==> src/rtl/fetch_if.sv <==
// Fetch-unit bus bundle: instruction-memory request/ack plus the decode-side valid/ready stream.
// Latency: wiring only. Backpressure: instr_ready from decode stalls delivery, imem_ack from memory stalls fetch.
// The master modport is the fetch unit; the slave modport is memory plus decode.
interface fetch_if;
    logic        imem_req;
    logic [31:0] imem_addr;
    logic        imem_ack;
    logic [31:0] imem_rdata;
    logic [31:0] instr;
    logic [5:0]  opcode;
    logic [31:0] pc_out;
    logic        instr_valid;
    logic        instr_ready;
    logic        redirect;
    logic [31:0] redirect_pc;

    modport master (
        output imem_req, imem_addr, instr, opcode, pc_out, instr_valid,
        input  imem_ack, imem_rdata, instr_ready, redirect, redirect_pc
    );

    modport slave (
        input  imem_req, imem_addr, instr, opcode, pc_out, instr_valid,
        output imem_ack, imem_rdata, instr_ready, redirect, redirect_pc
    );
endinterface

==> src/rtl/fetch_unit.sv <==
// Instruction fetch: requests imem at pc, captures the word, and presents it to decode with its pc.
// Latency: ack in cycle N -> instr_valid from N+1; at least 2 cycles per instruction. Backpressure: holds the instruction while instr_ready=0.
// Optional FETCH_COUNT_EN adds a 32-bit fetch_count of accepted instructions.
module fetch_unit #(
    parameter logic [31:0] RESET_PC = 32'h0000_0000
) (
    input  logic        clk,
    input  logic        rst,
    fetch_if.master     bus
`ifdef FETCH_COUNT_EN
    ,
    output logic [31:0] fetch_count
`endif
);

    typedef enum logic {
        S_FETCH = 1'b0,
        S_HOLD  = 1'b1
    } state_e;

    state_e      state_q, state_d;
    logic [31:0] pc_q, pc_d;
    logic [31:0] imem_addr_q, imem_addr_d;
    logic        imem_req_q, imem_req_d;
    logic [31:0] instr_q, instr_d;
    logic [31:0] pc_out_q, pc_out_d;
    logic        instr_valid_q, instr_valid_d;

    logic [31:0] redirect_tgt;
    logic        unused_redirect_bits;

    assign redirect_tgt         = {bus.redirect_pc[31:2], 2'b00};
    assign unused_redirect_bits = ^bus.redirect_pc[1:0];

    always_comb begin
        state_d       = state_q;
        pc_d          = pc_q;
        imem_addr_d   = imem_addr_q;
        imem_req_d    = imem_req_q;
        instr_d       = instr_q;
        pc_out_d      = pc_out_q;
        instr_valid_d = instr_valid_q;

        // A redirect wins over everything, so a coincident ack is simply dropped.
        if (bus.redirect) begin
            state_d       = S_FETCH;
            pc_d          = redirect_tgt;
            imem_addr_d   = redirect_tgt;
            imem_req_d    = 1'b1;
            instr_valid_d = 1'b0;
        end else begin
            unique case (state_q)
                S_FETCH: begin
                    // req is low only in the first cycle out of reset; an ack then is not ours.
                    imem_req_d = 1'b1;
                    if (imem_req_q && bus.imem_ack) begin
                        instr_d       = bus.imem_rdata;
                        pc_out_d      = pc_q;
                        instr_valid_d = 1'b1;
                        pc_d          = pc_q + 32'd4;
                        imem_req_d    = 1'b0;
                        state_d       = S_HOLD;
                    end
                end
                S_HOLD: begin
                    if (bus.instr_ready) begin
                        instr_valid_d = 1'b0;
                        imem_addr_d   = pc_q;
                        imem_req_d    = 1'b1;
                        state_d       = S_FETCH;
                    end
                end
                default: begin
                    state_d = S_FETCH;
                end
            endcase
        end
    end

    always_ff @(posedge clk) begin
        if (!rst) begin
            state_q       <= S_FETCH;
            pc_q          <= RESET_PC;
            imem_addr_q   <= RESET_PC;
            imem_req_q    <= 1'b0;
            instr_q       <= 32'h0;
            pc_out_q      <= 32'h0;
            instr_valid_q <= 1'b0;
        end else begin
            state_q       <= state_d;
            pc_q          <= pc_d;
            imem_addr_q   <= imem_addr_d;
            imem_req_q    <= imem_req_d;
            instr_q       <= instr_d;
            pc_out_q      <= pc_out_d;
            instr_valid_q <= instr_valid_d;
        end
    end

    assign bus.imem_req    = imem_req_q;
    assign bus.imem_addr   = imem_addr_q;
    assign bus.instr       = instr_q;
    assign bus.opcode      = instr_q[31:26];
    assign bus.pc_out      = pc_out_q;
    assign bus.instr_valid = instr_valid_q;

`ifdef FETCH_COUNT_EN
    logic [31:0] fetch_count_q, fetch_count_d;

    always_comb begin
        fetch_count_d = fetch_count_q;
        if (instr_valid_q && bus.instr_ready) begin
            fetch_count_d = fetch_count_q + 32'd1;
        end
    end

    always_ff @(posedge clk) begin
        if (!rst) begin
            fetch_count_q <= 32'h0;
        end else begin
            fetch_count_q <= fetch_count_d;
        end
    end

    assign fetch_count = fetch_count_q;
`endif

endmodule

==> src/flat_wrapper.sv <==
// flat-port wrapper written by rule: the top's interface ports become plain ports
module fetch_unit_flat 
#(
    parameter logic [31:0] RESET_PC = 32'h0000_0000
)
  (clk, rst, bus_imem_req, bus_imem_addr, bus_instr, bus_opcode, bus_pc_out, bus_instr_valid, bus_imem_ack, bus_imem_rdata, bus_instr_ready, bus_redirect, bus_redirect_pc);
  fetch_if bus_i ();
  input  logic clk;
  input  logic rst;
  output wire logic [$bits(bus_i.imem_req)-1:0] bus_imem_req;
  output wire logic [$bits(bus_i.imem_addr)-1:0] bus_imem_addr;
  output wire logic [$bits(bus_i.instr)-1:0] bus_instr;
  output wire logic [$bits(bus_i.opcode)-1:0] bus_opcode;
  output wire logic [$bits(bus_i.pc_out)-1:0] bus_pc_out;
  output wire logic [$bits(bus_i.instr_valid)-1:0] bus_instr_valid;
  input wire logic [$bits(bus_i.imem_ack)-1:0] bus_imem_ack;
  input wire logic [$bits(bus_i.imem_rdata)-1:0] bus_imem_rdata;
  input wire logic [$bits(bus_i.instr_ready)-1:0] bus_instr_ready;
  input wire logic [$bits(bus_i.redirect)-1:0] bus_redirect;
  input wire logic [$bits(bus_i.redirect_pc)-1:0] bus_redirect_pc;
  assign bus_imem_req = bus_i.imem_req;
  assign bus_imem_addr = bus_i.imem_addr;
  assign bus_instr = bus_i.instr;
  assign bus_opcode = bus_i.opcode;
  assign bus_pc_out = bus_i.pc_out;
  assign bus_instr_valid = bus_i.instr_valid;
  assign bus_i.imem_ack = bus_imem_ack;
  assign bus_i.imem_rdata = bus_imem_rdata;
  assign bus_i.instr_ready = bus_instr_ready;
  assign bus_i.redirect = bus_redirect;
  assign bus_i.redirect_pc = bus_redirect_pc;
  fetch_unit #(.RESET_PC(RESET_PC)) u_core (.clk(clk), .rst(rst), .bus(bus_i));
endmodule
==> config.mk <==
export PLATFORM = asap7
export DESIGN_NAME = fetch_unit_flat
export DESIGN_NICKNAME = d
export VERILOG_FILES = /design/src/rtl/fetch_if.sv /design/src/rtl/fetch_unit.sv /design/src/flat_wrapper.sv
export SDC_FILE = /design/constraint.sdc
export NUM_CORES = 1
export LEC_CHECK = 0
export ABC_AREA = 1
export BUFFER_PORTS_ARGS = -buffer_cell BUFx2_ASAP7_75t_R
export CORE_ASPECT_RATIO = 0.5
export CORE_MARGIN = 1.5
export CORE_UTILIZATION = 40
export CORNER = WC
export DETAILED_ROUTE_END_ITERATION = 16
export HOLD_SLACK_MARGIN = 3.0
export PLACE_DENSITY = 0.7
export SYNTH_ARGS = -nofsm -noshare
export SYNTH_HDL_FRONTEND = slang
export SYNTH_SLANG_ARGS = --single-unit
==> constraint.sdc <==
# times in ps, capacitances in fF
create_clock -name clk -period 428 [get_ports clk]
set_input_delay 85.6 -clock clk [delete_from_list [all_inputs] [get_ports clk]]
set_output_delay 85.6 -clock clk [all_outputs]
set_load 2 [all_outputs]
==> run summary, run 1 <==
===========================================================================
Cells traversed along the worst timing path .................. NOR2x2 -> NAND2x1 -> NOR2x1 -> AND2x2 -> NAND2x1 -> AOI21x1 -> AOI21x1
Class of the most critical hold timing path .................. input port to flop
Maximum cell stage delay along the critical path .............       102 ps
Cts hold-fix bufs ............................................            0
Global routing M3 resource utilization .......................        15.1%
Hold path startpoint ......................................... bus_redirect_pc[11]
Netlist cell types ...........................................           31
Clock latency at the later pin of the worst-skew pair ........       114 ps
Total power after layout .....................................       813 µW
Number of clock sinks ........................................          125
Core outline area ............................................      241 µm²
GRT overflow .................................................            0
Capture point of the worst reg-to-reg path ................... u_core.pc_q[19]
Top FF cell, synth ........................................... DFFHQNx1_ASAP7_75t_R
Worst R2R Path Depth .........................................            7
Routed Wire Length ...........................................      2.39 mm
Number of rows created at floorplan ..........................           40
Final setup violation count ..................................            0
Number of hold violations in the final report ................            0
Element type at the critical path start ......................         flop
Setup repair after global routing missed its margin ..........           no
Fraction of layout instances using a drive strength above 1 ..        39.7%
Outcome ...................................................... finished, final reports clean
Maximum number of buffers from clock root to sink ............            2
TritonCTS clock tree .........................................        built
Vias per cell ................................................         7.01
Number of H-tree branching levels ............................            4
Count of fill cells added during filler insertion ............         1257
Total clock buffers created by CTS ...........................           17
Initial drt markers ..........................................          141
Min Tclk post-route ..........................................       399 ps
Max stage delay cell, worst path ............................. DFFHQNx1_ASAP7_75t_R
Kind of capture point of the worst setup path ................         flop
Number of standard cells after synthesis .....................          847
Horizontal extent of the die .................................      25.4 µm
Critical path type ........................................... flop to flop
Initial standard-cell utilization of the core ................        41.5%
Vias in the first global route ...............................         7067
Hold path cells ..............................................            3
Highest achievable clock rate ................................     2510 MHz
Chip height ..................................................      14.2 µm
Layer with the highest usage .................................           M2
Library cell with the highest instance count after synthesis . INVx1_ASAP7_75t_R
FF+latch count, synth ........................................          125
Area enclosed by the die boundary ............................      359 µm²
Period Utilization, post-route ...............................        93.2%
Remaining DRCs ...............................................            0
Power per standard cell area .................................  6880 nW/µm²
Ys async rst share ...........................................           0%
Worst hold slack across all endpoints ........................      18.1 ps
Post-synthesis sequential area ratio .........................        36.5%
Leading post-synthesis cells by cell area .................... DFFHQNx1_ASAP7_75t_R, OA21x2_ASAP7_75t_R, NAND2x1_ASAP7_75t_R
Launch instance of the worst register-to-register path ....... u_core.pc_q[2]
Library cell used as clock root buffer ....................... BUFx8_ASAP7_75t_R
Count of antenna-violating nets left after detailed routing ..            0
Pre-antenna DRT Iters ........................................            3
Final TNS setup ..............................................         0 ps
Synth Cell Area ..............................................      100 µm²
End of the worst hold path ................................... u_core.pc_q[11]
Global-route track usage on M2 ...............................        18.2%
Routed length per placed instance ............................      2.20 µm
Clock skew after layout ......................................      9.36 ps
Post-Place Setup Slack .......................................      37.4 ps
Top-area cell type share of the netlist area .................        36.5%
HPWL after DPL ...............................................      1.79 mm
Maximum number of pins on one net before global-route repair .           52
Largest area contributor in the synthesized netlist .......... DFFHQNx1_ASAP7_75t_R
Pin slew with the least headroom to its limit ................       143 ps
I/O pins .....................................................          173
Overall fraction of global-route tracks in use ...............        8.03%
Family with the most delay on the worst path ................. simple AND/OR/NAND/NOR gates
Number of buffers and inverters on the critical path .........            0
Final slew viol count ........................................            0
Reg-to-reg slack, setup ......................................        29 ps
Max-slew headroom at the worst pin ...........................        55.3%
Yosys warns ..................................................            1
Average cell area after synthesis ............................    0.118 µm²
Routability congestion estimate ..............................        0.563
Reported max-cap violation count .............................            0
Cells resized by post-CTS repair .............................            0
Maximum vdd drop .............................................      3.34 mV
Setup fix buffers added after clock tree synthesis ...........            0
Antenna diode instance count .................................            0
GR Util M4 ...................................................        3.06%
Final layout net count .......................................         1064
Top fanout value on the critical path ........................            7
Leading cell types by count after synthesis .................. INVx1_ASAP7_75t_R, DFFHQNx1_ASAP7_75t_R, OA21x2_ASAP7_75t_R, NAND2x1_ASAP7_75t_R, NOR2x1_ASAP7_75t_R
Post-route worst setup slack .................................      29.1 ps
Wire length of the first global-routing pass .................      3.65 mm
Req. time, crit path .........................................       509 ps
Standby leakage power ........................................      1490 nW
CTS clock-pin slew for the worst setup and hold paths ........        18 ps
Area overhead of the layout relative to synthesis ............        18.3%
Vias post-DR .................................................         7625
Data arrival time of the worst path ..........................       479 ps
Count of input and output buffers ............................          166
===========================================================================
==> where the power goes <==
group          switching [mW]  leakage [nW]  internal [mW]
clock network           0.124           147          0.259
registers              0.0111           337          0.295
logic                  0.0657          1010         0.0564
==> how the worst max path moves through the flow <==
stage                                 to      startpoint  depth (start not counted)
finish                   u_core.pc_q[19]  u_core.pc_q[2]                          7
global route             u_core.pc_q[28]  u_core.pc_q[2]                          7
CTS                      u_core.pc_q[28]  u_core.pc_q[2]                          7
detailed placement       u_core.pc_q[28]  u_core.pc_q[2]                          7
global placement         u_core.pc_q[28]  u_core.pc_q[2]                          7
floorplan           u_core.bus.pc_out[4]  u_core.state_q                          7
==> flip-flops by register name, indices dropped and copies added (netlist names) <==
name                    count
u_core.bus.imem_addr       30
u_core.bus.imem_req         1
u_core.bus.instr           32
u_core.bus.instr_valid      1
u_core.bus.pc_out          30
u_core.pc_q                30
u_core.state_q              1
==> routing by layer <==
metal,part of all wire (%),wire length (µm)
M2,41,971
M3,45,1070
M7,0,0
M5,6.2,148
M6,0,0
M4,8.5,203
==> through the flow <==
step | instance area, µm² | instances | util (%)
after CTS | 118 | 1087 | 49.1
after floorplan | 100 | 850 | -
final | 118 | 1087 | 49.1
after detailed placement | 111 | 1056 | 46.2
after global placement | 111 | 1056 | 46.2
after global routing | 118 | 1087 | 49.1
==> worst reg2reg max path, stage by stage (launching register included) <==
cell and delay [ps]:
DFFHQNx1_ASAP7_75t_R 102, NOR2x2_ASAP7_75t_R 48, NAND2x1_ASAP7_75t_R 38, NOR2x1_ASAP7_75t_R 41
AND2x2_ASAP7_75t_R 65, NAND2x1_ASAP7_75t_R 31, AOI21x1_ASAP7_75t_R 22, AOI21x1_ASAP7_75t_R 21
==> final cells by class <==
class,count,area (µm²),share of cell area [%]
Clock inverter,3,0.219,0.185
Multi-Input combinational cell,520,51.7,43.7
Tap cell,80,2.33,1.97
Sequential cell,125,36.5,30.8
Timing Repair Buffer,191,14.5,12.3
Tie cell,4,0.175,0.148
Clock buffer,28,6.81,5.76
Inverter,136,6.08,5.14
==> cells in the final DEF (no fill, tap or decap), drive strengths merged <==
cell,instances
BUF,219
INV,139
DFFHQN,125
OA21,123
NAND2,93
NOR2,93
AOI21,66
AO21,58
AND2,25
AND3,13
OAI21,11
OA211,10
NAND3,8
OR3,6
OR2,5
AOI211,5
TIELO,4
AO22,1
NOR3,1
AND4,1
XOR2,1
==> cell families after synthesis <==
family	count (synthesis)	synth area share (%)
simple gates	245	22.8
xor+xnor	1	0.160
flops	125	36.5
other cells	1	0.0438
compound gates	274	28.8
buf+inv	201	11.8
Power figures use the tool's default switching activity.
==> run 2, diff against run 1 <==
--- a/config.mk
+++ b/config.mk
@@ -6,14 +6,14 @@
 export NUM_CORES = 1
 export LEC_CHECK = 0
 export ABC_AREA = 1
-export BUFFER_PORTS_ARGS = -buffer_cell BUFx2_ASAP7_75t_R
 export CORE_ASPECT_RATIO = 0.5
 export CORE_MARGIN = 1.5
 export CORE_UTILIZATION = 40
 export CORNER = WC
 export DETAILED_ROUTE_END_ITERATION = 16
+export DONT_BUFFER_PORTS = 1
 export HOLD_SLACK_MARGIN = 3.0
-export PLACE_DENSITY = 0.7
+export PLACE_DENSITY = 0.64
 export SYNTH_ARGS = -nofsm -noshare
 export SYNTH_HDL_FRONTEND = slang
 export SYNTH_SLANG_ARGS = --single-unit
==> run summary, run 2 (synthesis results as in run 1) <==
=====================================================================================
Commonest cells after routing, fill and taps aside ..................... INVx1_ASAP7_75t_R, DFFHQNx1_ASAP7_75t_R, OA21x2_ASAP7_75t_R, NAND2x1_ASAP7_75t_R, NOR2x1_ASAP7_75t_R
Number of buffers and inverters on the critical path ...................            0   unchanged
HPWL after DPL .........................................................      1.70 mm   -5.2%
Pin slew with the least headroom to its limit ..........................       226 ps   +82.7 ps
Number of hold violations in the final report ..........................            0   unchanged
Number of flip-flops under the largest register name ...................           32   unchanged
Overall fraction of global-route tracks in use .........................        8.22%   +0.19 points
Power share of the sequential group ....................................        36.3%   -1.4 points
Outcome ................................................................ finished, final reports clean
Switching power summed over all nets ...................................       206 µW   +2.5%
Chip height ............................................................      14.2 µm   unchanged
Clock latency at the later pin of the worst-skew pair ..................       116 ps   +3 ps
Path length in cells of the critical path ..............................            7   unchanged
I/O pins ...............................................................          173   unchanged
Top fanout value on the critical path ..................................            7   unchanged
Vias post-DR ...........................................................         6990   -8.3%
Maximum number of buffers from clock root to sink ......................            2   unchanged
Core outline area ......................................................      241 µm²   unchanged
Setup repair after global routing missed its margin ....................           no
Vias per cell ..........................................................         7.40   +5.4%
Horizontal extent of the die ...........................................      25.4 µm   unchanged
Vias in the first global route .........................................         6375   -9.8%
Power per standard cell area ...........................................  7750 nW/µm²   +13%
Min Tclk post-route ....................................................       405 ps   +6.24 ps
Count of antenna-violating nets left after detailed routing ............            0   unchanged
Routed length per placed instance ......................................      2.59 µm   +18%
CTS clock-pin slew for the worst setup and hold paths ..................        18 ps   about the same
Final core utilization .................................................        45.2%   -3.9 points
Area overhead of the layout relative to synthesis ......................        8.81%
Period Utilization, post-route .........................................        94.7%   +1.5 points
Cells traversed along the worst timing path ............................ NOR2x2 -> NAND2x1 -> NOR2x1 -> AND2x2 -> NAND2x1 -> AOI21x1 -> AOI21x1
Worst R2R Path Depth ...................................................            7   unchanged
Data arrival time of the worst path ....................................       486 ps   +7 ps
GRT overflow ...........................................................            0   unchanged
Number of H-tree branching levels ......................................            4   unchanged
Critical path type ..................................................... flop to flop
Setup fix buffers added after clock tree synthesis .....................            0   unchanged
Clock network fraction of total power ..................................        51.6%   +4.4 points
Cell Int Power .........................................................       636 µW   +4.2%
Most frequent standard cell in the layout excluding fill and tap cells . INVx1_ASAP7_75t_R
Total clock buffers created by CTS .....................................           17   unchanged
Area enclosed by the die boundary ......................................      359 µm²   unchanged
Final layout net count .................................................          922   -13%
Clock skew after layout ................................................      13.0 ps   +3.60 ps
Share of total power in combinational logic ............................        12.2%   -2.9 points
Pre-antenna DRT Iters ..................................................            4   +1
Antenna diode instance count ...........................................            0   unchanged
Routability congestion estimate ........................................        0.565   +0.36%
Family with the most delay on the worst path ........................... simple AND/OR/NAND/NOR gates
Max-slew headroom at the worst pin .....................................        29.4%   -26 points
Final TNS setup ........................................................         0 ps   unchanged
Hold path cells ........................................................            4   +1
Reported max-cap violation count .......................................            0   unchanged
Fraction of layout instances using a drive strength above 1 ............        29.8%   -9.9 points
TritonCTS clock tree ...................................................        built
Routed Wire Length .....................................................      2.45 mm   +2.3%
Maximum vdd drop .......................................................      3.33 mV   -0.32%
Final setup violation count ............................................            0   unchanged
Standby leakage power ..................................................      1300 nW   -13%
Initial standard-cell utilization of the core ..........................        41.5%   unchanged
Switching share of power ...............................................        24.4%   -0.30 points
Max stage delay cell, worst path ....................................... DFFHQNx1_ASAP7_75t_R
Maximum number of pins on one net before global-route repair ...........           58   +12%
Kind of capture point of the worst setup path ..........................         flop
Highest achievable clock rate ..........................................     2470 MHz   -1.5%
Final Cell Area ........................................................      109 µm²   -8.0%
Req. time, crit path ...................................................       509 ps   about the same
Count of input and output buffers ......................................            0   -100%
Library cell used as clock root buffer ................................. BUFx8_ASAP7_75t_R
Wire length of the first global-routing pass ...........................      3.58 mm   -1.8%
Class of the most critical hold timing path ............................ input port to flop
Post-placement cell area ...............................................     98.7 µm²   -11%
Number of rows created at floorplan ....................................           40   unchanged
Final slew viol count ..................................................            0   unchanged
Initial drt markers ....................................................          106   -25%
Number of clock sinks ..................................................          125   unchanged
Worst hold slack across all endpoints ..................................      7.21 ps   -10.9 ps
Maximum cell stage delay along the critical path .......................       103 ps   about the same
Element type at the critical path start ................................         flop
Remaining DRCs .........................................................            0   unchanged
=====================================================================================
==> run 2: changes by cell type in the layout (fill, tap and decap cells not counted) <==
| cell | before | now |
|---|---|---|
| BUFx24_ASAP7_75t_R | 0 | 4 |
| INVx3_ASAP7_75t_R | 5 | 8 |
| BUFx5_ASAP7_75t_R | 3 | 1 |
| BUFx10_ASAP7_75t_R | 4 | 1 |
| INVx5_ASAP7_75t_R | 0 | 4 |
| BUFx2_ASAP7_75t_R | 180 | 40 |
| INVx4_ASAP7_75t_R | 1 | 0 |
| BUFx3_ASAP7_75t_R | 6 | 3 |
| BUFx4f_ASAP7_75t_R | 4 | 0 |
==> run 2: worst register-to-register path, delay by kind of cell, from the launching register on <==
| kind | cells | stage delay, ps |
|---|---|---|
| simple gates | 5 | 228 |
| flops | 1 | 103 |
| compound gates | 2 | 39 |
==> run 2: path summary, 6_finish.rpt <==
| kind | startpoint | endpoint | slack [ps] |
|---|---|---|---|
| hold / removal | bus_redirect_pc[16] | u_core.pc_q[16] | 7 |
| setup / recovery | u_core.pc_q[2] | u_core.pc_q[21] | 23 |
| hold reg to reg | u_core.bus.pc_out[25] | u_core.bus.pc_out[25] | 86 |
| setup reg to reg | u_core.pc_q[2] | u_core.pc_q[21] | 23 |
==> run 2: layout make-up <==
cell class | count | area [µm²]
fillers | 1222 | 132
multi-input cells | 520 | 51.7
flip-flops and latches | 125 | 36.5
clock buffers | 22 | 7.26
inverters | 136 | 6.07
repair buffers | 49 | 4.02
well taps | 80 | 2.33
clock inverters | 9 | 0.773
tie cells | 4 | 0.175
==> run 2: per-layer routing <==
metal | up-vias | global-route usage [%] | share of wire, % | wire length, µm
M1 | 2677 | - | - | -
M7 | - | 0.0326 | 0 | 0
M6 | 0 | 0 | 0 | 0
M2 | 3760 | 18.2 | 40 | 978
M3 | 407 | 14.9 | 43 | 1050
M5 | 0 | 3.31 | 6.9 | 169
M4 | 146 | 3.97 | 10 | 246
==> run 2: per-stage QoR <==
step           setup slack (ps)  power [mW]  cells
5_1_grt                    11.2       0.866    945
3_5_place_dp               39.0       0.409    886
6_report                   22.9       0.843    945
2_1_floorplan              67.0       0.407    850
3_3_place_gp               38.1       0.409    886
4_1_cts                    27.4       0.846    931
==> run 2: timing repair <==
item | 4_1_cts | 5_1_grt
resized for setup | 0 | 0
hold buffers | 14 | 14
hold endpoints to repair | 48 | 17
==> run 2: power by group through the flow <==
stage,logic (mW),registers (mW),clock network (mW)
finish,0.103,0.306,0.435
global route,0.108,0.306,0.451
CTS,0.102,0.306,0.438
detailed placement,0.0961,0.313,0
global placement,0.0954,0.313,0
floorplan,0.0965,0.311,0
==> run 3, diff against run 2 <==
--- a/config.mk
+++ b/config.mk
@@ -13,7 +13,6 @@
 export DETAILED_ROUTE_END_ITERATION = 16
 export DONT_BUFFER_PORTS = 1
 export HOLD_SLACK_MARGIN = 3.0
-export PLACE_DENSITY = 0.64
 export SYNTH_ARGS = -nofsm -noshare
 export SYNTH_HDL_FRONTEND = slang
 export SYNTH_SLANG_ARGS = --single-unit
==> run summary, run 3 (synthesis results as in run 1) <==
=====================================================================================
Outcome ................................................................ finished, final reports clean
Count of antenna-violating nets left after detailed routing ............            0   unchanged
Maximum number of pins on one net before global-route repair ...........           61   +5.2%
Pre-antenna DRT Iters ..................................................            4   unchanged
Worst R2R Path Depth ...................................................            6   -1
Total clock buffers created by CTS .....................................           17   unchanged
Cts hold-fix bufs ......................................................           20   +6
Switching share of power ...............................................        24.6%   +0.15 points
Routed length per placed instance ......................................      2.58 µm   -0.46%
Area overhead of the layout relative to synthesis ......................        7.73%
Final slew viol count ..................................................            0   unchanged
Share of total power in combinational logic ............................        12.9%   +0.7 points
Cells resized by post-CTS repair .......................................            0   unchanged
Reported max-cap violation count .......................................            0   unchanged
Element type at the critical path start ................................         flop
Placed Instances .......................................................          881   -0.56%
Number of flip-flops under the largest register name ...................           32   unchanged
Max stage delay cell, worst path ....................................... DFFHQNx1_ASAP7_75t_R
Maximum cell stage delay along the critical path .......................       104 ps   about the same
GRT overflow ...........................................................            0   unchanged
Chip height ............................................................      14.2 µm   unchanged
Most frequent standard cell in the layout excluding fill and tap cells . INVx1_ASAP7_75t_R
Maximum vdd drop .......................................................      3.10 mV   -7.0%
Period Utilization, post-route .........................................        94.0%   -0.62 points
Count of fill cells added during filler insertion ......................         1216   -0.49%
CTS clock-pin slew for the worst setup and hold paths ..................        18 ps   about the same
Min Tclk post-route ....................................................       402 ps   -2.67 ps
HPWL after DPL .........................................................      1.66 mm   -2.0%
Max-slew headroom at the worst pin .....................................        41.4%   +12 points
Library cell used as clock root buffer ................................. BUFx8_ASAP7_75t_R
Initial drt markers ....................................................           68   -36%
Clock skew after layout ................................................      15.5 ps   +2.57 ps
Fraction of layout instances using a drive strength above 1 ............        30.0%   +0.16 points
Final std cells w/o fill ...............................................          947   +0.21%
Vias per cell ..........................................................         7.33   -0.92%
Hold path startpoint ................................................... bus_redirect_pc[17]
Pin slew with the least headroom to its limit ..........................       188 ps   -38.2 ps
Count of input and output buffers ......................................            0   unchanged
Final TNS setup ........................................................         0 ps   unchanged
Kind of capture point of the worst setup path ..........................         flop
Multi-input logic area .................................................     51.7 µm²   unchanged
Clock network fraction of total power ..................................        48.1%   -3.5 points
Reg-to-reg slack, setup ................................................        26 ps   +3 ps
Cell Int Power .........................................................       592 µW   -7.0%
Standby leakage power ..................................................      1260 nW   -2.5%
Remaining DRCs .........................................................            0   unchanged
Family with the most delay on the worst path ........................... simple AND/OR/NAND/NOR gates
Hold path cells ........................................................            3   -1
Horizontal extent of the die ...........................................      25.4 µm   unchanged
Number of hold violations in the final report ..........................            0   unchanged
TritonCTS clock tree ...................................................        built
Initial standard-cell utilization of the core ..........................        41.5%   unchanged
Clock latency at the later pin of the worst-skew pair ..................       119 ps   +3 ps
Req. time, crit path ...................................................       508 ps   about the same
Commonest cells after routing, fill and taps aside ..................... INVx1_ASAP7_75t_R, DFFHQNx1_ASAP7_75t_R, OA21x2_ASAP7_75t_R, NAND2x1_ASAP7_75t_R, NOR2x1_ASAP7_75t_R
Overall fraction of global-route tracks in use .........................        8.19%   -0.039 points
Final setup violation count ............................................            0   unchanged
Vias in the first global route .........................................         6251   -1.9%
Final layout net count .................................................          925   +0.33%
Area enclosed by the die boundary ......................................      359 µm²   unchanged
Number of clock sinks ..................................................          125   unchanged
Wire length of the first global-routing pass ...........................      3.55 mm   -0.87%
Antenna diode instance count ...........................................            0   unchanged
I/O pins ...............................................................          173   unchanged
End of the worst hold path ............................................. u_core.bus.imem_addr[17]
Vias post-DR ...........................................................         6940   -0.72%
Capture point of the worst reg-to-reg path ............................. u_core.pc_q[14]
Number of rows created at floorplan ....................................           40   unchanged
Cells traversed along the worst timing path ............................ NOR2x1 -> NAND2x1 -> NOR3x1 -> INVx1 -> OR2x2 -> AOI21x1
Class of the most critical hold timing path ............................ input port to flop
Number of buffers and inverters on the critical path ...................            1   +1
Maximum number of buffers from clock root to sink ......................            2   unchanged
Top fanout value on the critical path ..................................            5   -2
Highest achievable clock rate ..........................................     2480 MHz   +0.66%
Critical path type ..................................................... flop to flop
Reg area ...............................................................     36.5 µm²   unchanged
Worst hold slack across all endpoints ..................................      4.83 ps   -2.39 ps
Number of H-tree branching levels ......................................            4   unchanged
Setup repair after global routing missed its margin ....................           no
Setup fix buffers added after clock tree synthesis .....................            0   unchanged
Power share of the sequential group ....................................        39.0%   +2.7 points
Routed Wire Length .....................................................      2.44 mm   -0.24%
Core outline area ......................................................      241 µm²   unchanged
Data arrival time of the worst path ....................................       483 ps   -4 ps
Launch instance of the worst register-to-register path ................. u_core.pc_q[11]
Power per standard cell area ...........................................  7300 nW/µm²   -5.8%
Switching power summed over all nets ...................................       193 µW   -6.2%
Routability congestion estimate ........................................        0.537   -5.0%
=====================================================================================
run 3: worst max-delay path by stage:
| stage | depth (start not counted) | to | start | slack [ps] |
|---|---|---|---|---|
| 2_1_floorplan | 7 | u_core.bus.pc_out[4] | u_core.state_q | 67 |
| 4_1_cts | 5 | u_core.bus.instr[8] | u_core.state_q | 32 |
| 5_1_grt | 6 | u_core.pc_q[14] | u_core.pc_q[11] | 12 |
| 6_report | 6 | u_core.pc_q[14] | u_core.pc_q[11] | 26 |
| 3_3_place_gp | 5 | u_core.bus.instr[28] | u_core.state_q | 35 |
| 3_5_place_dp | 5 | u_core.bus.instr[8] | u_core.state_q | 33 |
run 3: routing by layer:
metal	wire length, µm	share of wire (%)	vias to the layer above	track usage, %
M3	1020	42	400	14.6
M1	-	-	2682	-
M5	197	8.1	0	3.71
M7	0	0	-	0
M4	234	9.6	157	3.76
M6	0	0	0	0
M2	989	40	3701	18.2
run 3: worst min-delay path, cell delays in order:
cell	delay, ps
NAND2x1_ASAP7_75t_R	14
AO21x1_ASAP7_75t_R	30
AOI21x1_ASAP7_75t_R	13
run 3: final cells by class:
| type | count | share of cell area, % |
|---|---|---|
| inverters | 136 | 5.63 |
| clock inverters | 4 | 0.298 |
| well taps | 80 | 2.17 |
| clock buffers | 26 | 6.08 |
| flip-flops and latches | 125 | 33.8 |
| tie cells | 4 | 0.162 |
| multi-input cells | 520 | 48.0 |
| repair buffers | 52 | 3.82 |
run 3: stage by stage:
stage                     instance area, µm²  setup slack (ps)  power (mW)  utilization (%)
final                                    108              25.5       0.786             44.7
after global routing                     108              12.4       0.808             44.7
after CTS                                107              31.8       0.789             44.2
after detailed placement                98.2              32.9       0.408             40.8
after global placement                  98.2              34.8       0.407             40.8
after floorplan                          100              67.0       0.407                -
run 3: power by group through the flow:
stage / Sequential, mW / Combinational, mW / Clock [mW]
5_1_grt: 0.307 / 0.108 / 0.394
4_1_cts: 0.306 / 0.101 / 0.382
2_1_floorplan: 0.311 / 0.0965 / 0
6_report: 0.306 / 0.102 / 0.378
3_5_place_dp: 0.314 / 0.0945 / 0
3_3_place_gp: 0.314 / 0.0938 / 0
